This design was run with modified .lib files in place of the original ASAP7 PDK's. Gate delays, capacitances and power were changed (see the excerpt below), so these are not the results of the original ASAP7. The PDK's .lef, .gds and wire RC files are unchanged.

===== config.mk =====
export PLATFORM = asap7
export DESIGN_NAME = mem_arbiter
export DESIGN_NICKNAME = d
export VERILOG_FILES = /design/src/rtl/mem_arbiter_pkg.sv /design/src/rtl/mem_arbiter_rr.sv /design/src/rtl/mem_arbiter.sv
export SDC_FILE = /design/constraint.sdc
export NUM_CORES = 1
export LEC_CHECK = 0
export ABC_AREA = 0
export BC_NLDM_LIB_FILES = /design/modified/asap7sc7p5t_AO_RVT_FF_nldm_211120.lib /design/modified/asap7sc7p5t_INVBUF_RVT_FF_nldm_220122.lib /design/modified/asap7sc7p5t_OA_RVT_FF_nldm_211120.lib /design/modified/asap7sc7p5t_SIMPLE_RVT_FF_nldm_211120.lib /design/modified/asap7sc7p5t_SEQ_RVT_FF_nldm_220123.lib
export BUFFER_PORTS_ARGS = -buffer_cell BUFx2_ASAP7_75t_R
export CAP_MARGIN = 20
export CORE_MARGIN = 1
export CORE_UTILIZATION = 44
export CORNER = BC
export CTS_BUF_LIST = BUFx4_ASAP7_75t_R
export CTS_CLUSTER_SIZE = 24
export DETAILED_ROUTE_END_ITERATION = 16
export GPL_ROUTABILITY_DRIVEN = 0
export PLACE_DENSITY = 0.89
export SLEW_MARGIN = 40
export SYNTH_ARGS = -nofsm -noshare
export SYNTH_HDL_FRONTEND = slang
export SYNTH_SLANG_ARGS = --single-unit

===== constraint.sdc =====
# times in ps, capacitances in fF
create_clock -name clk -period 146 [get_ports clk]
set_input_delay 21.9 -clock clk [delete_from_list [all_inputs] [get_ports clk]]
set_output_delay 21.9 -clock clk [all_outputs]
set_load 10 [all_outputs]

===== src/rtl/mem_arbiter_pkg.sv =====
// mem_arbiter_pkg: shared types for the two-requester memory arbiter.
//   state_t : arbiter FSM states (IDLE -> ACCESS -> RESP -> IDLE).
//   req_t   : captured request (we, addr, wdata, misaligned). addr/wdata are
//             sized to the widest supported bus; the top zero-extends into them,
//             so ADDR_WIDTH and DATA_WIDTH must not exceed PKG_MAX_AW/PKG_MAX_DW.
package mem_arbiter_pkg;

   localparam int unsigned PKG_MAX_AW = 64;
   localparam int unsigned PKG_MAX_DW = 64;

   typedef enum logic [1:0] {
      IDLE   = 2'd0,
      ACCESS = 2'd1,
      RESP   = 2'd2
   } state_t;

   typedef struct packed {
      logic                  we;
      logic [PKG_MAX_AW-1:0] addr;
      logic [PKG_MAX_DW-1:0] wdata;
      logic                  misaligned;
   } req_t;

endpackage


===== src/rtl/mem_arbiter_rr.sv =====
// rr_arbiter2: 2-way round-robin grant.
//   i_valid[1:0]  : request valid bits (bit N = requester N).
//   i_last_grant  : index granted most recently.
//   o_gnt_vld     : some requester is granted this cycle.
//   o_gnt_idx     : granted requester index.
// A lone requester always wins; on conflict the one not granted last wins.
module rr_arbiter2
   import mem_arbiter_pkg::*;
(
   input  logic [1:0] i_valid,
   input  logic       i_last_grant,
   output logic       o_gnt_vld,
   output logic       o_gnt_idx
);

   assign o_gnt_vld = |i_valid;
   assign o_gnt_idx = (&i_valid) ? ~i_last_grant : (i_valid[1] & ~i_valid[0]);

endmodule


===== src/rtl/mem_arbiter.sv =====
// mem_arbiter: arbitrates a core (req0) and a loader/DMA (req1) onto one
// single-port synchronous memory. One transaction every three cycles:
// accept in IDLE, strobe memory in ACCESS, return the response in RESP.
//   clk, reset                      : clock, async active-high reset.
//   reqN_valid/ready/we/addr/wdata  : requester N handshake and payload.
//   rspN_valid/rdata/err            : one-cycle response to requester N.
//   mem_addr/wdata/w_en/read_en     : memory command (word address).
//   mem_rdata                       : memory read data, one cycle after read.
module mem_arbiter
   import mem_arbiter_pkg::*;
#(
   parameter int DATA_WIDTH = 32,
   parameter int ADDR_WIDTH = 32,
   parameter int MEM_AW     = 10
) (
   input  logic                  clk,
   input  logic                  reset,
   input  logic                  req0_valid,
   output logic                  req0_ready,
   input  logic                  req0_we,
   input  logic [ADDR_WIDTH-1:0] req0_addr,
   input  logic [DATA_WIDTH-1:0] req0_wdata,
   output logic                  rsp0_valid,
   output logic [DATA_WIDTH-1:0] rsp0_rdata,
   output logic                  rsp0_err,
   input  logic                  req1_valid,
   output logic                  req1_ready,
   input  logic                  req1_we,
   input  logic [ADDR_WIDTH-1:0] req1_addr,
   input  logic [DATA_WIDTH-1:0] req1_wdata,
   output logic                  rsp1_valid,
   output logic [DATA_WIDTH-1:0] rsp1_rdata,
   output logic                  rsp1_err,
   output logic [MEM_AW-1:0]     mem_addr,
   output logic [DATA_WIDTH-1:0] mem_wdata,
   output logic                  mem_w_en,
   output logic                  mem_read_en,
   input  logic [DATA_WIDTH-1:0] mem_rdata
);

   state_t r_state, w_next;
   req_t   r_req, w_req;
   logic   r_idx;
   logic   r_last_grant;
   logic   w_gnt_vld, w_gnt_idx, w_accept;
   logic   w_rsp, w_good_load;
   logic   w_unused;

   rr_arbiter2 u_rr (
      .i_valid      ({req1_valid, req0_valid}),
      .i_last_grant (r_last_grant),
      .o_gnt_vld    (w_gnt_vld),
      .o_gnt_idx    (w_gnt_idx)
   );

   // Requests are only looked at in IDLE; inputs in other states are ignored.
   assign w_accept   = (r_state == IDLE) && w_gnt_vld;
   assign req0_ready = w_accept && !w_gnt_idx;
   assign req1_ready = w_accept &&  w_gnt_idx;

   // Capture mux for the granted requester, zero-extended into req_t.
   always_comb begin
      w_req = '0;
      if (w_gnt_idx) begin
         w_req.we                   = req1_we;
         w_req.addr[ADDR_WIDTH-1:0] = req1_addr;
         w_req.wdata[DATA_WIDTH-1:0] = req1_wdata;
         w_req.misaligned           = |req1_addr[1:0];
      end else begin
         w_req.we                   = req0_we;
         w_req.addr[ADDR_WIDTH-1:0] = req0_addr;
         w_req.wdata[DATA_WIDTH-1:0] = req0_wdata;
         w_req.misaligned           = |req0_addr[1:0];
      end
   end

   always_ff @(posedge clk or posedge reset) begin
      if (reset) begin
         r_state      <= IDLE;
         r_last_grant <= 1'b1;   // req0 wins the first conflict
         r_idx        <= 1'b0;
         r_req        <= '0;
      end else begin
         r_state <= w_next;
         if (w_accept) begin
            r_idx        <= w_gnt_idx;
            r_last_grant <= w_gnt_idx;
            r_req        <= w_req;
         end
      end
   end

   // Strobes and responses decode straight from the state register, so an
   // async reset in ACCESS/RESP removes them in the same instant.
   always_comb begin
      w_next      = r_state;
      mem_w_en    = 1'b0;
      mem_read_en = 1'b0;
      w_rsp       = 1'b0;
      case (r_state)
         IDLE:   if (w_gnt_vld) w_next = ACCESS;
         ACCESS: begin
            w_next      = RESP;
            mem_w_en    =  r_req.we && !r_req.misaligned;
            mem_read_en = !r_req.we && !r_req.misaligned;
         end
         RESP: begin
            w_next = IDLE;
            w_rsp  = 1'b1;
         end
         default: w_next = IDLE;
      endcase
   end

   // Upper address bits above MEM_AW+2 are dropped: addresses wrap silently.
   assign mem_addr  = r_req.addr[MEM_AW+1:2];
   assign mem_wdata = r_req.wdata[DATA_WIDTH-1:0];

   assign w_good_load = !r_req.we && !r_req.misaligned;
   assign rsp0_valid  = w_rsp && !r_idx;
   assign rsp1_valid  = w_rsp &&  r_idx;
   assign rsp0_err    = rsp0_valid && r_req.misaligned;
   assign rsp1_err    = rsp1_valid && r_req.misaligned;
   assign rsp0_rdata  = (rsp0_valid && w_good_load) ? mem_rdata : '0;
   assign rsp1_rdata  = (rsp1_valid && w_good_load) ? mem_rdata : '0;

   // Padding bits of the wide request struct are intentionally dropped.
   assign w_unused = ^r_req;

endmodule


===== asap7_excerpts/config.mk =====
# Some lines of asap7/config.mk
# The design's config.mk overrides what is set with ?=.
export DONT_USE_CELLS          = *x1p*_ASAP7* *xp*_ASAP7*
export DONT_USE_CELLS          += SDF* ICG*
export PLACE_DENSITY ?= 0.60
export MIN_ROUTING_LAYER       ?= M2
export MIN_CLK_ROUTING_LAYER   ?= M4
export MAX_ROUTING_LAYER       ?= M7

===== asap7_excerpts/tech.lef =====
# Some lines of asap7/lef/asap7_tech_1x_201209.lef
LAYER M2
  TYPE ROUTING ;
  DIRECTION HORIZONTAL ;
  WIDTH 0.018 ;
  PITCH 0.045 0.036 ;
END M2
LAYER M3
  TYPE ROUTING ;
  DIRECTION VERTICAL ;
  PITCH 0.036 ;
  WIDTH 0.018 ;
END M3
LAYER M4
  TYPE ROUTING ;
  DIRECTION HORIZONTAL ;
  PITCH 0.048 ;
  WIDTH 0.024 ;
END M4
LAYER M5
  TYPE ROUTING ;
  DIRECTION VERTICAL ;
  PITCH 0.048 ;
  WIDTH 0.024 ;
END M5
LAYER M6
  TYPE ROUTING ;
  DIRECTION HORIZONTAL ;
  PITCH 0.064 ;
  WIDTH 0.032 ;
END M6
LAYER M7
  TYPE ROUTING ;
  DIRECTION VERTICAL ;
  PITCH 0.064 ;
  WIDTH 0.032 ;
  TYPE ROUTING ;
  DIRECTION VERTICAL ;
END M7
# Some lines of asap7/lef/asap7sc7p5t_28_R_1x_220121a.lef
SITE asap7sc7p5t
  CLASS CORE ;
  SIZE 0.054 BY 0.270 ;
END asap7sc7p5t

===== asap7_excerpts/setRC.tcl =====
# Some lines of asap7/setRC.tcl
# Resistance in kohm and capacitance in fF, per um of wire. Final timing uses extracted values instead.
set_layer_rc -layer M2 -resistance 4.62311E-02 -capacitance 1.84542E-01
set_layer_rc -layer M3 -resistance 3.63251E-02 -capacitance 1.53955E-01
set_layer_rc -layer M4 -resistance 2.03083E-02 -capacitance 1.89434E-01
set_layer_rc -layer M5 -resistance 1.93005E-02 -capacitance 1.71593E-01
set_layer_rc -layer M6 -resistance 1.18619E-02 -capacitance 1.76146E-01
set_layer_rc -layer M7 -resistance 1.25311E-02 -capacitance 1.47030E-01
set_wire_rc -signal -resistance 3.23151E-02 -capacitance 1.73323E-01
set_wire_rc -clock -resistance 5.13971E-02 -capacitance 1.44549E-01

===== asap7_excerpts/modified/cells.lib =====
/* modified .lib (not the original values) */
/* An excerpt, not the whole library; the values are the modified ones that the flow read. Cells:
   for some kinds of gate, the type with the most instances after synthesis (run 1). Some cells of
   the worst setup path after layout (run 1) are included. Some of that path's arcs have their delay
   table, with only the index points near the path's slews and loads. Further tables are examples,
   with their first few index points only. Units and nominal conditions, the same in each file, are
   given once. Everything else is left out. */
/* /design/modified/asap7sc7p5t_AO_RVT_FF_nldm_211120.lib (modified) */
library (asap7sc7p5t_AO_RVT_FF_nldm_211120) {
  delay_model : table_lookup;
  capacitive_load_unit (1,ff);
  leakage_power_unit : "1pW";
  time_unit : "1ps";
  voltage_unit : "1V";
  nom_voltage : 0.77;
  lu_table_template (delay_template_7x7_x1) {
    variable_1 : input_net_transition;
    variable_2 : total_output_net_capacitance;
  }
  cell (AO21x1_ASAP7_75t_R) {
    area : 0.08748;
    leakage_power () {
      value : 145.167;
    }
    pin (Y) {
      direction : output;
      function : "(A1 * A2) + (B)";
      timing () {
        related_pin : "A1";
        timing_sense : positive_unate;
        timing_type : combinational;
        cell_rise (delay_template_7x7_x1) {
          index_1 ("5, 10, 20");
          index_2 ("0.72, 1.44, 2.88");
          values ( \
            "13.0438, 15.4501, 19.7602", \
            "13.9726, 16.3828, 20.6872", \
            "15.5103, 17.9647, 22.3148" \
          );
        }
      }
    }
    pin (A1) {
      direction : input;
      capacitance : 0.663409;
      rise_capacitance : 0.663409;
      fall_capacitance : 0.654409;
    }
    pin (A2) {
      direction : input;
      capacitance : 0.678565;
      rise_capacitance : 0.678565;
      fall_capacitance : 0.678381;
    }
    pin (B) {
      direction : input;
      capacitance : 0.678875;
      rise_capacitance : 0.670695;
      fall_capacitance : 0.678875;
    }
  }
}
/* /design/modified/asap7sc7p5t_INVBUF_RVT_FF_nldm_220122.lib (modified) */
library (asap7sc7p5t_INVBUF_RVT_FF_nldm_211120) {
  lu_table_template (delay_template_7x7_x1) {
    variable_1 : input_net_transition;
    variable_2 : total_output_net_capacitance;
  }
  power_lut_template (power_template_7x7_x1) {
    variable_1 : input_transition_time;
    variable_2 : total_output_net_capacitance;
  }
  cell (BUFx2_ASAP7_75t_R) {
    area : 0.0729;
    leakage_power () {
      value : 100.025;
    }
    pin (Y) {
      direction : output;
      function : "A";
      internal_power () {
        related_pin : "A";
        rise_power (power_template_7x7_x1) {
          index_1 ("5, 10");
          index_2 ("1.44, 2.88");
          values ( \
            "0.346973, 0.362807", \
            "0.336587, 0.350375" \
          );
        }
      }
    }
    pin (A) {
      direction : input;
      capacitance : 0.600124;
      rise_capacitance : 0.600124;
      fall_capacitance : 0.599774;
    }
  }
  cell (BUFx6f_ASAP7_75t_R) {
    area : 0.1458;
    pin (Y) {
      direction : output;
      function : "A";
      timing () {
        related_pin : "A";
        timing_sense : positive_unate;
        timing_type : combinational;
        cell_rise (delay_template_7x7_x1) {
          index_1 ("5, 10, 20");
          index_2 ("2.88, 5.76, 11.52");
          values ( \
            "7.37854, 8.49968, 10.4384", \
            "8.41843, 9.5339, 11.4558", \
            "10.0917, 11.2201, 13.1503" \
          );
        }
      }
    }
    pin (A) {
      direction : input;
      capacitance : 1.38649;
      rise_capacitance : 1.38649;
      fall_capacitance : 1.3828;
    }
  }
  cell (INVx1_ASAP7_75t_R) {
    area : 0.04374;
    leakage_power () {
      value : 59.0353;
    }
    pin (Y) {
      direction : output;
      function : "!A";
      timing () {
        related_pin : "A";
        timing_sense : negative_unate;
        timing_type : combinational;
        cell_rise (delay_template_7x7_x1) {
          index_1 ("10, 20, 40");
          index_2 ("0.72, 1.44, 2.88");
          values ( \
            "5.22433, 6.9302, 9.94468", \
            "6.86221, 9.12813, 12.6987", \
            "9.15025, 12.1551, 16.9382" \
          );
        }
      }
    }
    pin (A) {
      direction : input;
      capacitance : 0.670042;
      rise_capacitance : 0.670004;
      fall_capacitance : 0.670042;
    }
  }
}
/* /design/modified/asap7sc7p5t_OA_RVT_FF_nldm_211120.lib (modified) */
library (asap7sc7p5t_OA_RVT_FF_nldm_211120) {
  lu_table_template (delay_template_7x7_x1) {
    variable_1 : input_net_transition;
    variable_2 : total_output_net_capacitance;
  }
  cell (OA21x2_ASAP7_75t_R) {
    area : 0.10206;
    leakage_power () {
      value : 149.175;
    }
    pin (Y) {
      direction : output;
      function : "(A1 * B) + (A2 * B)";
      timing () {
        related_pin : "A1";
        timing_sense : positive_unate;
        timing_type : combinational;
        cell_rise (delay_template_7x7_x1) {
          index_1 ("5, 10, 20");
          index_2 ("1.44, 2.88");
          values ( \
            "10.4149, 12.1", \
            "11.388, 13.0735", \
            "13.2539, 14.922" \
          );
        }
      }
    }
    pin (A1) {
      direction : input;
      capacitance : 0.556521;
      rise_capacitance : 0.549108;
      fall_capacitance : 0.556521;
    }
    pin (A2) {
      direction : input;
      capacitance : 0.583641;
      rise_capacitance : 0.583641;
      fall_capacitance : 0.583579;
    }
    pin (B) {
      direction : input;
      capacitance : 0.572689;
      rise_capacitance : 0.572689;
      fall_capacitance : 0.566327;
    }
  }
}
/* /design/modified/asap7sc7p5t_SIMPLE_RVT_FF_nldm_211120.lib (modified) */
library (asap7sc7p5t_SIMPLE_RVT_FF_nldm_250407) {
  lu_table_template (delay_template_7x7) {
    variable_1 : input_net_transition;
    variable_2 : total_output_net_capacitance;
  }
  power_lut_template (power_template_7x7) {
    variable_1 : input_transition_time;
    variable_2 : total_output_net_capacitance;
  }
  cell (AND2x2_ASAP7_75t_R) {
    area : 0.08748;
    cell_leakage_power : 136.17;
    leakage_power () {
      value : 136.17;
    }
    pin (Y) {
      direction : output;
      function : "(A * B)";
      timing () {
        related_pin : "A";
        timing_sense : positive_unate;
        timing_type : combinational;
        cell_rise (delay_template_7x7) {
          index_1 ("5, 10");
          index_2 ("1.44, 2.88");
          values ( \
            "12.3142, 14.4228", \
            "13.1362, 15.2427" \
          );
        }
      }
      internal_power () {
        related_pin : "B";
        rise_power (power_template_7x7) {
          index_1 ("5, 10, 20");
          index_2 ("1.44, 2.88, 5.76");
          values ( \
            "0.993255, 1.02642, 1.05835", \
            "0.978236, 1.00723, 1.04238", \
            "0.959335, 0.977268, 1.01492" \
          );
        }
      }
    }
    pin (A) {
      direction : input;
      capacitance : 0.435456;
      rise_capacitance : 0.435456;
      fall_capacitance : 0.426762;
    }
    pin (B) {
      direction : input;
      capacitance : 0.444298;
      rise_capacitance : 0.443627;
      fall_capacitance : 0.444298;
    }
  }
  cell (AND4x2_ASAP7_75t_R) {
    area : 0.11664;
    pin (Y) {
      direction : output;
      function : "(A * B * C * D)";
      timing () {
        related_pin : "D";
        timing_sense : positive_unate;
        timing_type : combinational;
        cell_rise (delay_template_7x7) {
          index_1 ("5, 10");
          index_2 ("2.88, 5.76");
          values ( \
            "24.8337, 29.3085", \
            "25.3582, 29.8314" \
          );
        }
      }
    }
    pin (A) {
      direction : input;
      capacitance : 0.505773;
      rise_capacitance : 0.504941;
      fall_capacitance : 0.505773;
    }
    pin (B) {
      direction : input;
      capacitance : 0.472504;
      rise_capacitance : 0.472504;
      fall_capacitance : 0.464091;
    }
    pin (C) {
      direction : input;
      capacitance : 0.470753;
      rise_capacitance : 0.470753;
      fall_capacitance : 0.462067;
    }
    pin (D) {
      direction : input;
      capacitance : 0.484405;
      rise_capacitance : 0.484405;
      fall_capacitance : 0.474991;
    }
  }
  cell (NAND2x1_ASAP7_75t_R) {
    area : 0.08748;
    cell_leakage_power : 97.8506;
    leakage_power () {
      value : 97.8506;
    }
    pin (Y) {
      direction : output;
      function : "(!A) + (!B)";
      timing () {
        related_pin : "A";
        timing_sense : negative_unate;
        timing_type : combinational;
        cell_rise (delay_template_7x7) {
          index_1 ("5, 10, 20");
          index_2 ("0.72, 1.44, 2.88");
          values ( \
            "5.9713, 7.51304, 10.51", \
            "7.23336, 8.78431, 11.8016", \
            "9.46661, 11.312, 14.4483" \
          );
        }
      }
    }
    pin (A) {
      direction : input;
      capacitance : 0.841604;
      rise_capacitance : 0.841604;
      fall_capacitance : 0.815342;
    }
    pin (B) {
      direction : input;
      capacitance : 0.842829;
      rise_capacitance : 0.841573;
      fall_capacitance : 0.842829;
    }
  }
  cell (NOR2x1_ASAP7_75t_R) {
    area : 0.08748;
    cell_leakage_power : 61.9284;
    leakage_power () {
      value : 61.9284;
    }
    pin (Y) {
      direction : output;
      function : "(!A * !B)";
      timing () {
        related_pin : "A";
        timing_sense : negative_unate;
        timing_type : combinational;
        cell_rise (delay_template_7x7) {
          index_1 ("5, 10, 20");
          index_2 ("0.72, 1.44");
          values ( \
            "4.39324, 5.61638", \
            "5.18236, 6.44454", \
            "6.199, 7.70387" \
          );
        }
      }
    }
    pin (A) {
      direction : input;
      capacitance : 0.838869;
      rise_capacitance : 0.810618;
      fall_capacitance : 0.838869;
    }
    pin (B) {
      direction : input;
      capacitance : 0.850226;
      rise_capacitance : 0.850226;
      fall_capacitance : 0.848717;
    }
  }
  cell (OR3x1_ASAP7_75t_R) {
    area : 0.08748;
    cell_leakage_power : 120.859;
    leakage_power () {
      value : 120.859;
    }
    pin (Y) {
      direction : output;
      function : "(A) + (B) + (C)";
      timing () {
        related_pin : "A";
        timing_sense : positive_unate;
        timing_type : combinational;
        cell_rise (delay_template_7x7) {
          index_1 ("5, 10");
          index_2 ("0.72, 1.44, 2.88");
          values ( \
            "11.0839, 13.3934, 17.722", \
            "12.6453, 14.9577, 19.2947" \
          );
        }
      }
    }
    pin (A) {
      direction : input;
      capacitance : 0.47066;
      rise_capacitance : 0.47066;
      fall_capacitance : 0.469776;
    }
    pin (B) {
      direction : input;
      capacitance : 0.441495;
      rise_capacitance : 0.433051;
      fall_capacitance : 0.441495;
    }
    pin (C) {
      direction : input;
      capacitance : 0.465313;
      rise_capacitance : 0.455877;
      fall_capacitance : 0.465313;
    }
  }
  cell (TIEHIx1_ASAP7_75t_R) {
    area : 0.04374;
    cell_leakage_power : 1.74699;
    leakage_power () {
      value : 1.74699;
    }
    pin (H) {
      direction : output;
      function : "1";
    }
  }
}
/* /design/modified/asap7sc7p5t_SEQ_RVT_FF_nldm_220123.lib (modified) */
library (asap7sc7p5t_SEQ_RVT_FF_nldm_220123) {
  lu_table_template (delay_template_7x7) {
    variable_1 : input_net_transition;
    variable_2 : total_output_net_capacitance;
  }
  power_lut_template (passive_power_template_7x1) {
    variable_1 : input_transition_time;
  }
  cell (DFFASRHQNx1_ASAP7_75t_R) {
    area : 0.37908;
    leakage_power () {
      value : 303.167;
    }
    pin (QN) {
      direction : output;
      function : "IQN";
      timing () {
        related_pin : "CLK";
        timing_sense : non_unate;
        timing_type : rising_edge;
        cell_fall (delay_template_7x7) {
          index_1 ("5, 10, 20");
          index_2 ("1.44, 2.88");
          values ( \
            "37.2054, 43.0161", \
            "38.6197, 44.4309", \
            "41.192, 47.0112" \
          );
        }
      }
    }
    pin (CLK) {
      direction : input;
      capacitance : 0.488057;
      rise_capacitance : 0.488057;
      fall_capacitance : 0.487869;
      internal_power () {
        when : "(!D * !RESETN * !SETN * !QN)";
        rise_power (passive_power_template_7x1) {
          index_1 ("5, 10, 20");
          values ( \
            "0.585375, 0.576905, 0.568701" \
          );
        }
      }
    }
    pin (D) {
      direction : input;
      capacitance : 0.604726;
      rise_capacitance : 0.604726;
      fall_capacitance : 0.601896;
    }
    pin (RESETN) {
      direction : input;
      capacitance : 0.778822;
      rise_capacitance : 0.778822;
      fall_capacitance : 0.776294;
    }
    pin (SETN) {
      direction : input;
      capacitance : 1.12953;
      rise_capacitance : 1.12725;
      fall_capacitance : 1.12953;
    }
    ff (IQN,IQNN) {
      clear : "!SETN";
      clocked_on : "CLK";
      next_state : "!D";
      preset : "!RESETN";
    }
  }
}

(results with the modified .lib)
# [Use of the excerpt's cells after synthesis (run 1)]
[synth_cells_by_type] cell_type="AND2x2" n=69 area_um2=6.036
[synth_cells_by_type] cell_type="BUFx2" n=67 area_um2=4.884
[synth_cells_by_type] cell_type="INVx1" n=49 area_um2=2.143
[synth_cells_by_type] cell_type="DFFASRHQNx1" n=48 area_um2=18.196
[synth_cells_by_type] cell_type="AO21x1" n=25 area_um2=2.187
[synth_cells_by_type] cell_type="OA21x2" n=24 area_um2=2.449
[synth_cells_by_type] cell_type="NAND2x1" n=24 area_um2=2.100
[synth_cells_by_type] cell_type="OR3x1" n=2 area_um2=0.175
[synth_cells_by_type] cell_type="BUFx6f" n=1 area_um2=0.146
[synth_cells_by_type] cell_type="NOR2x1" n=1 area_um2=0.087
[synth_cells_by_type] cell_type="TIEHIx1" n=1 area_um2=0.044
[synth_cells_by_type] cell_type="other types (11)" n=77 area_um2=9.069
[synth_cells_by_type] cell_type="total" n=388 area_um2=47.516

# [Slew, load and delay along the final worst setup path (run 1)]
# Loads are pin plus wire capacitance. Wire resistance can move a delay away from a plain table lookup.
[layout_launch] path_kind="register to output" launch_clk_at_ps=27.6
[layout_arcs] cell_type="DFFASRHQNx1" pins="CLK to QN" edge_in_out="rise to fall" input_wire_delay_ps=0.0 input_slew_ps=12.8 fanout=2 load_fF=1.62 cell_delay_ps=40.0 t_out_ps=67.7
[layout_arcs] cell_type="INVx1" pins="A to Y" edge_in_out="fall to rise" input_wire_delay_ps=0.1 input_slew_ps=18.6 fanout=2 load_fF=1.26 cell_delay_ps=8.3 t_out_ps=76.0
[layout_arcs] cell_type="AND2x2" pins="A to Y" edge_in_out="rise to rise" input_wire_delay_ps=0.0 input_slew_ps=9.9 fanout=2 load_fF=1.12 cell_delay_ps=12.6 t_out_ps=88.7
[layout_arcs] cell_type="AND4x2" pins="D to Y" edge_in_out="rise to rise" input_wire_delay_ps=0.0 input_slew_ps=6.3 fanout=3 load_fF=3.36 cell_delay_ps=25.6 t_out_ps=114.3
[layout_arcs] cell_type="BUFx6f" pins="A to Y" edge_in_out="rise to rise" input_wire_delay_ps=0.3 input_slew_ps=15.5 fanout=16 load_fF=9.89 cell_delay_ps=10.8 t_out_ps=125.4
[layout_arcs] cell_type="AND2x2" pins="B to Y" edge_in_out="rise to rise" input_wire_delay_ps=2.4 input_slew_ps=12.3 fanout=1 load_fF=1.72 cell_delay_ps=14.3 t_out_ps=142.1
[layout_arcs] cell_type="BUFx6f" pins="A to Y" edge_in_out="rise to rise" input_wire_delay_ps=0.2 input_slew_ps=7.8 fanout=1 load_fF=10.67 cell_delay_ps=9.9 t_out_ps=152.2
[layout_path_end] arrival_time_ps=153.8 required_time_ps=124.1 slack_ps=-29.7

(results with the modified .lib)
==> Implementation_results.wiki, run 1 <==
{| class="wikitable"
! Metric !! Value
|-
| Slowest-stage cell, CP || DFFASRHQNx1
|-
| Crit-path max cell delay || 40 ps
|-
| Clock buffer depth || 2
|-
| Cells along the critical path || INVx1 > AND2x2 > AND4x2 > BUFx6f > AND2x2 > BUFx6f
|-
| Worst reg2reg startpoint || r_state[1]
|-
| Power density over cell area || 73800 nW/um^2
|-
| Run status || complete, but fails checks
|-
| Final setup violating endpoints || 67
|-
| Final hold slack || 7.35 ps
|-
| Row Count || 38
|-
| Yosys top cell by area || DFFASRHQNx1
|-
| Area of the multi-input gates || around 23 um^2
|-
| Final standard cell count with taps included and fillers excluded || 722
|-
| Leakage power total || around 67 nW
|-
| Synth top area cells || DFFASRHQNx1 38%, AND2x2 13%, BUFx2 10%, AO221x2 5.7%, OA211x2 5.6%
|-
| TritonCTS Buffers || 5
|-
| Critical-path maximum fanout || 16
|-
| Placed cell count || 695
|-
| Flip-flop and latch count after synthesis || 48
|-
| Drc violations || 0
|-
| Mean routed wirelength per cell || 2.09 um
|-
| Routed Wire Length || between 1.5 and 2 mm
|-
| Critical path start-end classification || flip-flop to output pin
|-
| Wire length of the first global-routing pass || 2.16 mm
|-
| Data arrival, critical path || 154 ps
|-
| Total Negative Setup Slacks || -1788 ps
|-
| Cells after Synth || 388
|-
| Top cells by count, synth || 69 x AND2x2, 67 x BUFx2, 49 x INVx1
|-
| Post-layout worst setup margin || -29.7 ps
|-
| Post-DRT Antenna Nets || 0
|-
| Worst vdd ir || approximately 27 mV
|-
| Count of input and output buffers || 239
|-
| Share of synthesized flip-flops with an asynchronous set or reset || 100%
|-
| Diode insertion count for antenna repair || 0
|-
| Clock H-tree levels || 2
|-
| Minimum clock period after layout || around 180 ps
|-
| HPWL reported at the end of detailed placement || between 1 and 1.5 mm
|-
| Violations in the final reports || setup timing
|-
| Worst min-delay path class || input pin to async pin
|-
| Mapped Area || about 48 um^2
|-
| X dimension of the die || ~12 um
|-
| Setup Slack @ Placement || -0.153 ps
|-
| Highest Clock Rate || 5690 MHz
|-
| RSZ-0062 raised after global routing || yes
|-
| Dominant cell by count in the synthesized netlist || AND2x2
|-
| Worst reg2reg path depth || 9
|-
| Core occupancy in the finished layout || a little under three quarters
|-
| Setup slack of the most critical reg-to-reg path || -2 ps
|-
| Clock-pin transition on the worst setup and hold timing paths || 13 ps
|-
| Maxcap violations || 0
|-
| Startpoint type of the worst setup path || flip-flop
|-
| Starting density of the core || approximately 45%
|-
| Remaining global-route overflow || 0
|-
| IO Count || between 200 and 300
|-
| Final Max Tran Viols || 0
|-
| Worst setup startpoint || r_state[1]
|-
| Vertical die dimension || around 12 um
|-
| CTS tree || done
|-
| Core area || 106 um^2
|-
| Top-area cell type share of the netlist area || 38.3%
|-
| Sequential cell area fraction in the yosys report || a little under two fifths
|-
| DR iter-0 viols || about 150
|-
| Number of filler instances in the final layout || roughly 520
|-
| Total global-route track usage || a little over a tenth
|-
| Buffer cell driving the clock tree root || BUFx4
|-
| Later-pin clock latency in the skew report || 28 ps
|-
| Post-synthesis to final-layout area growth || 59.2%
|-
| Number of clock sinks || 48
|-
| Worst Max-Slew Pin Slew || between 80 and 90 ps
|-
| Final clock skew || roughly 2.2 ps
|-
| Number of distinct library cell variants in the gate-level netlist after synthesis || 22
|-
| Total via count after detailed routing || about 4600
|-
| Sort of element at the end of the critical path || output pin
|-
| Fraction of the cycle the final worst path needs || 120%
|-
| Reg-to-reg endpoint || r_req[0]
|-
| Area enclosed by the die boundary || roughly 150 um^2
|-
| Syn Area/Cell || 0.122 um^2
|-
| Register area || approximately 18 um^2
|-
| Initial DRT Pass Iterations || 4
|-
| Maximum number of pins on one net before global-route repair || 46
|-
| Number of global-route vias before repair || between 4000 and 5000
|-
| Post-DR vias/cell || 6.34
|-
| Count of warnings emitted by yosys || 1
|-
| Synth Flop Type || DFFASRHQNx1
|-
| Hold violation count in the final report || 0
|-
| Number of nets at the end of the flow || about 810
|-
| Required time reported for the critical path endpoint || 124 ps
|-
| Worst-case headroom to the max-slew limit || around three quarters
|-
| Share of post-route cells with drive strength above 1 || 65.2%
|}
==> where the power goes <==
part | total, W | internal (W) | switching, W
Combinational | 0.00360 | 0.00181 | 0.00179
Clock | 0.000276 | 0.000132 | 0.000144
Sequential | 0.00171 | 0.00156 | 0.000140
Total | 0.00558 | 0.00351 | 0.00207
==> cells in the final DEF (no fill, tap or decap), drive strengths merged <==
master	synthesis	layout
OA211	23	23
INV	51	54
AO21	25	25
AND3	24	24
AO221	20	20
NAND2	24	24
NOR2	1	1
OA21	24	24
TIEHI	1	48
DFFASRHQN	48	48
AND2	70	71
BUF	70	277
AO31	1	1
OAI21	2	2
AND4	2	2
OR3	2	2
==> area by class of cell <==
class,instances,share of cell area (%)
Timing Repair Buffer,272,35.3
Multi-Input combinational cell,219,31.0
Sequential cell,48,24.1
Inverter,51,3.03
Tap cell,76,2.93
Tie cell,48,2.78
Clock buffer,5,0.675
Timing Repair inverter,1,0.135
Clock inverter,2,0.116
==> routing by layer <==
layer / GRT usage, % / routed length, um
M6: 0 / 0
M2: 22.6 / 499
M4: 5.53 / 235
M3: 21.2 / 673
M7: 0 / 0
M5: 4.60 / 100
==> worst max-delay path: cells and delay by family, from the launching register on <==
family | cells | cell delay [ps]
flops | 1 | 40
buf+inv | 3 | 29
simple gates | 3 | 53
==> metrics by stage <==
| stage | area (um^2) | total power, W |
|---|---|---|
| 2_1_floorplan | 49.6 | 0.00443 |
| 3_3_place_gp | 65.7 | 0.00476 |
| 3_5_place_dp | 65.7 | 0.00480 |
| 4_1_cts | 72.9 | 0.00534 |
| 5_1_grt | 75.6 | 0.00569 |
| 6_report | 75.6 | 0.00558 |
==> what timing repair did <==
item,4_1_cts,5_1_grt
cloned,4,5
pin swaps,10,13
endpoints found under the setup margin,70,104
gates resized for setup,217,37
setup buffers,8,6
hold buffers,0,0
==> cell families after synthesis <==
| logic type | count (synthesis) | synth area share, % |
|---|---|---|
| buffers and inverters | 121 | 15.7 |
| DFF | 48 | 38.3 |
| AOI/OAI and AO/OA | 95 | 23.0 |
| other | 1 | 0.0921 |
| and+or+nand+nor | 123 | 22.8 |
==> state kept, by name, summed over array words and instances, names as in the netlist <==
name / count
r_last_grant: 1
r_state: 2
r_req: 2
mem_addr: 10
mem_wdata: 32
r_idx: 1
==> worst max-delay path by stage <==
stage	end	slack [ps]	cells after the start
final	rsp0_rdata[13]	-30	6
after CTS	rsp0_rdata[13]	-27	6
after floorplan	rsp0_rdata[10]	2	5
after detailed placement	rsp0_rdata[13]	-0.2	6
after global placement	rsp1_rdata[5]	2	6
after global routing	rsp0_rdata[7]	-35	6
Power figures use the tool's default switching activity.
==> run 2, diff against run 1 <==
--- a/config.mk
+++ b/config.mk
@@ -21,3 +21,4 @@
 export SYNTH_ARGS = -nofsm -noshare
 export SYNTH_HDL_FRONTEND = slang
 export SYNTH_SLANG_ARGS = --single-unit
+export TNS_END_PERCENT = 20
(results with the modified .lib)
==> run 2 against run 1 <==
  * The flow still finishes with violations (setup timing)
  * Core utilization down 1.8 points
  * Non-clock buffer count down 11
  * Setup slack worse by 0.64 ps
  * Critical path type unchanged
  * Critical endpoint is now rsp1_rdata[1]
  * Highest routed layer unchanged
==> Implementation_results.wiki, run 2 (same netlist as run 1, synthesis figures left out) <==
{| class="wikitable"
! Metric !! Value
|-
| Run status || complete, but fails checks
|-
| Violations in the final reports || setup timing
|-
| Reg-to-reg endpoint || r_req[0]
|-
| Clock H-tree levels || 2
|-
| X dimension of the die || around 12 um
|-
| Worst path buffer plus inverter count || 3
|-
| Diode insertion count for antenna repair || 0
|-
| Fraction of the cycle the final worst path needs || 121%
|-
| Final hold slack || around 7.6 ps
|-
| Initial DRT Pass Iterations || 4
|-
| Startpoint type of the worst setup path || flip-flop
|-
| Slowest-stage cell, CP || DFFASRHQNx1
|-
| Sort of element at the end of the critical path || output pin
|-
| Critical path start-end classification || flip-flop to output pin
|-
| Mean routed wirelength per cell || around 2.1 um
|-
| Minimum clock period after layout || 176 ps
|-
| Later-pin clock latency in the skew report || approximately 28 ps
|-
| Number of global-route vias before repair || approximately 4300
|-
| Total of hold buffers inserted after clock tree synthesis || 0
|-
| Routed Wire Length || ~1.5 mm
|-
| Leakage power total || approximately 64 nW
|-
| Wire length of the first global-routing pass || between 2 and 2.5 mm
|-
| Hold violation count in the final report || 0
|-
| Busiest metal layer after global routing || M2
|-
| Remaining global-route overflow || 0
|-
| TritonCTS Buffers || 5
|-
| GRT M3 Usage || between 20% and 30%
|-
| Post-DRT Antenna Nets || 0
|-
| Most common cell after layout, fill and taps aside || BUFx2
|-
| Setup slack of the most critical reg-to-reg path || approximately 5 ps
|-
| Starting density of the core || ~45%
|-
| Core area || roughly 110 um^2
|-
| DR iter-0 viols || 158
|-
| Largest register FFs || 32
|-
| CP endpoint || rsp1_rdata[1]
|-
| Drc violations || 0
|-
| Data arrival, critical path || between 150 and 200 ps
|-
| Worst min-delay path class || input pin to async pin
|-
| M4 track demand over resource || about 5.6%
|-
| Final instance area || between 70 and 80 um^2
|-
| Clock buffer depth || 2
|-
| Highest Clock Rate || between 5000 and 6000 MHz
|-
| Worst setup startpoint || r_state[1]
|-
| Critical-path maximum fanout || 16
|-
| Final clock skew || roughly 2.2 ps
|-
| Worst reg2reg path depth || 7
|-
| CTS tree || done
|-
| Final setup violating endpoints || 72
|-
| Vertical die dimension || between 10 and 15 um
|-
| Worst vdd ir || about 27 mV
|-
| Total global-route track usage || ~11%
|-
| Worst Max-Slew Pin Slew || slightly above 80 ps
|-
| M2 capacity usage during global routing || 22.0%
|-
| Clock-pin transition on the worst setup and hold timing paths || 13 ps
|-
| Number of clock sinks || 48
|-
| IO Count || between 200 and 300
|-
| Post-DR vias/cell || ~6.3
|-
| Final Max Tran Viols || 0
|-
| Dominant delay contributor by cell family on the critical path || simple AND/OR/NAND/NOR gates
|-
| Required time reported for the critical path endpoint || roughly 120 ps
|-
| Maxcap violations || 0
|-
| Total via count after detailed routing || 4501
|-
| Final standard cell count with taps included and fillers excluded || around 700
|-
| Cell count along the critical path || 6
|-
| Crit-path max cell delay || 40 ps
|-
| Buffer cell driving the clock tree root || BUFx4
|-
| Maximum number of pins on one net before global-route repair || 46
|-
| Power density over cell area || 72400 nW/um^2
|-
| Cells along the critical path || INVx1 > AND2x2 > AND4x2 > BUFx6f > AND2x2 > BUFx6f
|-
| Post-synthesis to final-layout area growth || 55.1%
|-
| Row Count || 38
|-
| Share of post-route cells with drive strength above 1 || roughly 64%
|-
| Worst-case headroom to the max-slew limit || ~74%
|-
| RSZ-0062 raised after global routing || yes
|-
| Count of input and output buffers || 239
|-
| Highest-count cells in the layout ignoring fill and taps || 167 x BUFx2, 79 x BUFx6f, 52 x AND2x2
|-
| Cell area after placement || ~66 um^2
|-
| Area enclosed by the die boundary || roughly 150 um^2
|-
| Worst reg2reg startpoint || r_state[1]
|-
| Core occupancy in the finished layout || 69.7%
|-
| Post-layout worst setup margin || -30.3 ps
|-
| Number of nets at the end of the flow || between 700 and 800
|-
| Placed cell count || between 600 and 700
|-
| HPWL reported at the end of detailed placement || approximately 1.1 mm
|-
| Total Negative Setup Slacks || -1832 ps
|}
-- run 2: worst min path at each step --
| stage | endpoint | slack, ps |
|---|---|---|
| 6_report | r_req[129] | 8 |
| 5_1_grt | r_req[129] | 7 |
| 4_1_cts | r_req[129] | 7 |
| 3_5_place_dp | r_req[129] | 37 |
| 3_3_place_gp | r_req[129] | 36 |
| 2_1_floorplan | mem_addr[9] | 31 |
-- run 2: what timing repair did --
| action | CTS | global route |
|---|---|---|
| endpoints found under the setup margin | 70 | 79 |
| setup buffers | 2 | 1 |
| gates resized for setup | 203 | 41 |
| pin swaps | 4 | 12 |
| cloned | 2 | 2 |
-- run 2: layout make-up --
type                       instances  area [um^2]
inverter                          51         2.29
tap                               76         2.22
multi-input combinational        218         23.0
timing repair buffer             261         25.3
clock buffer                       5        0.510
sequential                        48         18.2
fill                             529         32.1
clock inverter                     2       0.0875
tie                               48         2.10
-- run 2: power breakdown --
group / switching [W] / internal, W
sequential: 0.000140 / 0.00156
combinational: 0.00174 / 0.00162
clock: 0.000144 / 0.000132
total: 0.00202 / 0.00332
-- run 2: per-stage QoR --
step | setup WS (ps) | power (W)
6_report | -30.3 | 0.00534
5_1_grt | -35.0 | 0.00545
4_1_cts | -27.0 | 0.00527
3_5_place_dp | -0.153 | 0.00480
3_3_place_gp | 2.05 | 0.00476
2_1_floorplan | 2.08 | 0.00443
-- run 2: metal layers --
metal	up-vias	wire, um
M3	378	666
M7	-	0
M5	0	99
M1	1671	-
M4	102	232
M2	2350	487
M6	0	0
==> run 3, diff against run 2 <==
--- a/config.mk
+++ b/config.mk
@@ -9,16 +9,19 @@
 export BC_NLDM_LIB_FILES = /design/modified/asap7sc7p5t_AO_RVT_FF_nldm_211120.lib /design/modified/asap7sc7p5t_INVBUF_RVT_FF_nldm_220122.lib /design/modified/asap7sc7p5t_OA_RVT_FF_nldm_211120.lib /design/modified/asap7sc7p5t_SIMPLE_RVT_FF_nldm_211120.lib /design/modified/asap7sc7p5t_SEQ_RVT_FF_nldm_220123.lib
 export BUFFER_PORTS_ARGS = -buffer_cell BUFx2_ASAP7_75t_R
 export CAP_MARGIN = 20
+export CORE_ASPECT_RATIO = 2
 export CORE_MARGIN = 1
 export CORE_UTILIZATION = 44
 export CORNER = BC
-export CTS_BUF_LIST = BUFx4_ASAP7_75t_R
+export CTS_BUF_LIST = BUFx8_ASAP7_75t_R
 export CTS_CLUSTER_SIZE = 24
 export DETAILED_ROUTE_END_ITERATION = 16
 export GPL_ROUTABILITY_DRIVEN = 0
-export PLACE_DENSITY = 0.89
+export PLACE_DENSITY = 0.88
 export SLEW_MARGIN = 40
 export SYNTH_ARGS = -nofsm -noshare
 export SYNTH_HDL_FRONTEND = slang
+export SYNTH_HIERARCHICAL = 1
+export SYNTH_MINIMUM_KEEP_SIZE = 0
 export SYNTH_SLANG_ARGS = --single-unit
 export TNS_END_PERCENT = 20
(results with the modified .lib)
==> run 3 against run 2 <==
  * Synthesized cell count up 10%
  * Cell count increased by 11%
  * Clock-buffer cell count increased by 1
  * The run still ends with setup timing unresolved
  * Die area rose by 4.5%
  * Sequential share of layout area is 0.87 points lower
  * Register-to-register slack worse by 7 ps
  * Largest power group unchanged
  * Largest cell class unchanged
  * Power shrank 0.66%
  * First-iteration DRC count down 71%
  * Setup slack better by 11 ps
  * Via count shrank 2.2%
  * Design area is 3.6% higher
==> Implementation_results.wiki, run 3 <==
{| class="wikitable"
! Metric !! Value
|-
| Cell area after placement || 68.5 um^2
|-
| Share of post-route cells with drive strength above 1 || about 58%
|-
| Sort of element at the end of the critical path || output pin
|-
| Count of input and output buffers || around 240
|-
| Critical-path maximum fanout || 16
|-
| Number of clock sinks || 48
|-
| Area enclosed by the die boundary || between 150 and 200 um^2
|-
| Later-pin clock latency in the skew report || 24 ps
|-
| Total global-route track usage || 10.1%
|-
| Worst vdd ir || about 19 mV
|-
| Diode insertion count for antenna repair || 0
|-
| CTS tree || done
|-
| TritonCTS Buffers || 5
|-
| Mean routed wirelength per cell || between 1.5 and 2 um
|-
| Number of nets at the end of the flow || 845
|-
| Final Max Tran Viols || 0
|-
| HPWL reported at the end of detailed placement || roughly 1.0 mm
|-
| Post-DRT Antenna Nets || 0
|-
| Most common cell after layout, fill and taps aside || BUFx2
|-
| Final hold slack || 4.41 ps
|-
| IO Count || 280
|-
| Buffer cell driving the clock tree root || BUFx8
|-
| Mapped Area || 49.1 um^2
|-
| Placed cell count || approximately 770
|-
| Synth Flop Type || DFFASRHQNx1
|-
| Vertical die dimension || 16.9 um
|-
| Share of synthesized flip-flops with an asynchronous set or reset || between 90% and 100%
|-
| Post-layout worst setup margin || -18.8 ps
|-
| Number of filler instances in the final layout || between 500 and 600
|-
| Violations in the final reports || setup timing
|-
| Power density over cell area || approximately 69000 nW/um^2
|-
| Worst-case headroom to the max-slew limit || roughly four fifths
|-
| Total via count after detailed routing || roughly 4400
|-
| Critical path start-end classification || flip-flop to output pin
|-
| Worst min-delay path class || input pin to async pin
|-
| Synth top area cells || DFFASRHQNx1 37%, AND2x2 12%, AOI21x1 11%, OA211x2 10%, BUFx2 8.8%
|-
| Post-DR vias/cell || approximately 5.6
|-
| Number of distinct library cell variants in the gate-level netlist after synthesis || 17
|-
| Dominant cell by count in the synthesized netlist || INVx1
|-
| Initial DRT Pass Iterations || 4
|-
| Drc violations || 0
|-
| Top cells by count, synth || 97 x INVx1, 67 x AND2x2, 59 x BUFx2
|-
| Minimum clock period after layout || roughly 160 ps
|-
| Number of global-route vias before repair || between 4000 and 5000
|-
| Hold violation count in the final report || 0
|-
| Highest-count cells in the layout ignoring fill and taps || 169 x BUFx2, 95 x INVx1, 53 x AND2x2
|-
| Count of warnings emitted by yosys || 33
|-
| Wire length of the first global-routing pass || about 2.1 mm
|-
| DR iter-0 viols || 46
|-
| Clock buffer depth || 2
|-
| Top-area cell type share of the netlist area || between 30% and 40%
|-
| Routed Wire Length || ~1.4 mm
|-
| Maxcap violations || 0
|-
| Final standard cell count with taps included and fillers excluded || around 800
|-
| Final instance area || 76.4 um^2
|-
| Row Count || 55
|-
| Yosys top cell by area || DFFASRHQNx1
|-
| Remaining global-route overflow || 0
|-
| Highest Clock Rate || between 6000 and 7000 MHz
|-
| Syn Area/Cell || between 0.1 and 0.15 um^2
|-
| Final setup violating endpoints || 68
|-
| Sequential cell area fraction in the yosys report || a little under two fifths
|-
| Register area || around 18 um^2
|-
| Data arrival, critical path || approximately 140 ps
|-
| Cells after Synth || between 400 and 500
|-
| Clock-pin transition on the worst setup and hold timing paths || 9 ps
|-
| Flip-flop and latch count after synthesis || 48
|-
| Area of the multi-input gates || about 23 um^2
|-
| X dimension of the die || between 9 and 10 um
|-
| Fraction of the cycle the final worst path needs || 113%
|-
| Setup Slack @ Placement || -1.31 ps
|-
| Post-synthesis to final-layout area growth || 55.6%
|-
| RSZ-0062 raised after global routing || yes
|-
| Clock H-tree levels || 2
|-
| Largest register FFs || 32
|-
| Startpoint type of the worst setup path || flip-flop
|-
| Worst Max-Slew Pin Slew || 60.5 ps
|-
| Run status || complete, but fails checks
|-
| Maximum number of pins on one net before global-route repair || 47
|-
| Setup slack of the most critical reg-to-reg path || -2 ps
|-
| Core area || about 110 um^2
|-
| Starting density of the core || between 40 and 50%
|-
| Final clock skew || roughly 1.5 ps
|-
| Leakage power total || between 60 and 70 nW
|-
| Required time reported for the critical path endpoint || roughly 120 ps
|}
==> run 3: changes by cell type after synthesis, moves of 17 or more <==
cell	previous run	this run
AOI21x1	0	46
OA21x2	24	0
INVx1	49	97
AO21x1	25	1
NAND2x1	24	43
AND3x1	24	4
OA211x2	23	44
AO221x2	17	0
==> run 3: stage by stage <==
stage / setup TNS [ps] / util (%) / total power (W)
2_1_floorplan: 0 / - / 0.00428
3_3_place_gp: -0.697 / 62.3 / 0.00459
3_5_place_dp: -1.31 / 62.3 / 0.00461
4_1_cts: -997 / 68.1 / 0.00523
5_1_grt: -1332 / 69.5 / 0.00542
6_report: -1100 / 69.5 / 0.00530
==> run 3: worst max-delay path, stage by stage (launching register included) <==
cell and delay (ps):
DFFASRHQNx1 39, BUFx3 11, AND5x2 29, BUFx6f 11
AND2x2 14, BUFx6f 10
==> run 3: power breakdown <==
group / total [W] / internal [W] / leakage, nW / switching, W
combinational: 0.00304 / 0.00134 / 54.5 / 0.00170
clock: 0.000465 / 0.000297 / 1.29 / 0.000168
sequential: 0.00180 / 0.00159 / 9.26 / 0.000211
==> run 3: layout make-up <==
cell class | instances | share of cell area [%]
Tie cell | 48 | 2.75
Multi-Input combinational cell | 213 | 29.7
Timing Repair Buffer | 266 | 32.3
Clock buffer | 6 | 1.37
Inverter | 97 | 5.59
Clock inverter | 2 | 0.229
Tap cell | 110 | 4.20
Sequential cell | 48 | 23.8
==> run 3: per-layer routing <==
metal	routed length [um]	GRT usage (%)
M2	423	20.9
M3	617	19.4
M4	229	5.50
M5	109	4.34
M6	0	0
M7	0	0
==> run 3: path summary, 6_finish.rpt <==
check                          startpoint             to  depth (start not counted)
hold reg to reg             mem_wdata[24]  mem_wdata[24]                          1
max in group asynchronous           reset   r_last_grant                          3
hold / removal                      reset   mem_wdata[1]                          3
setup reg to reg               r_state[1]       r_req[0]                          7
setup / recovery               r_state[0]  rsp1_rdata[4]                          5
min in group clk           req1_wdata[17]  mem_wdata[17]                          4
==> run 3: kinds of logic (layout without fill, tap and decap cells) <==
family / count (synthesis) / in the layout / synth area share (%)
other: 1 / 48 / 0.0891
flip-flops: 48 / 48 / 37.1
buffers and inverters: 166 / 371 / 19.3
AND/OR/NAND/NOR: 122 / 122 / 22.0
AO/OA/AOI/OAI: 91 / 91 / 21.6
==> run 3: what timing repair did <==
action	4_1_cts	5_1_grt
gates resized for setup	182	30
gates cloned	4	0
setup endpoints to repair	69	116
pin swaps	5	12
hold buffers	0	0
setup buffers	3	2
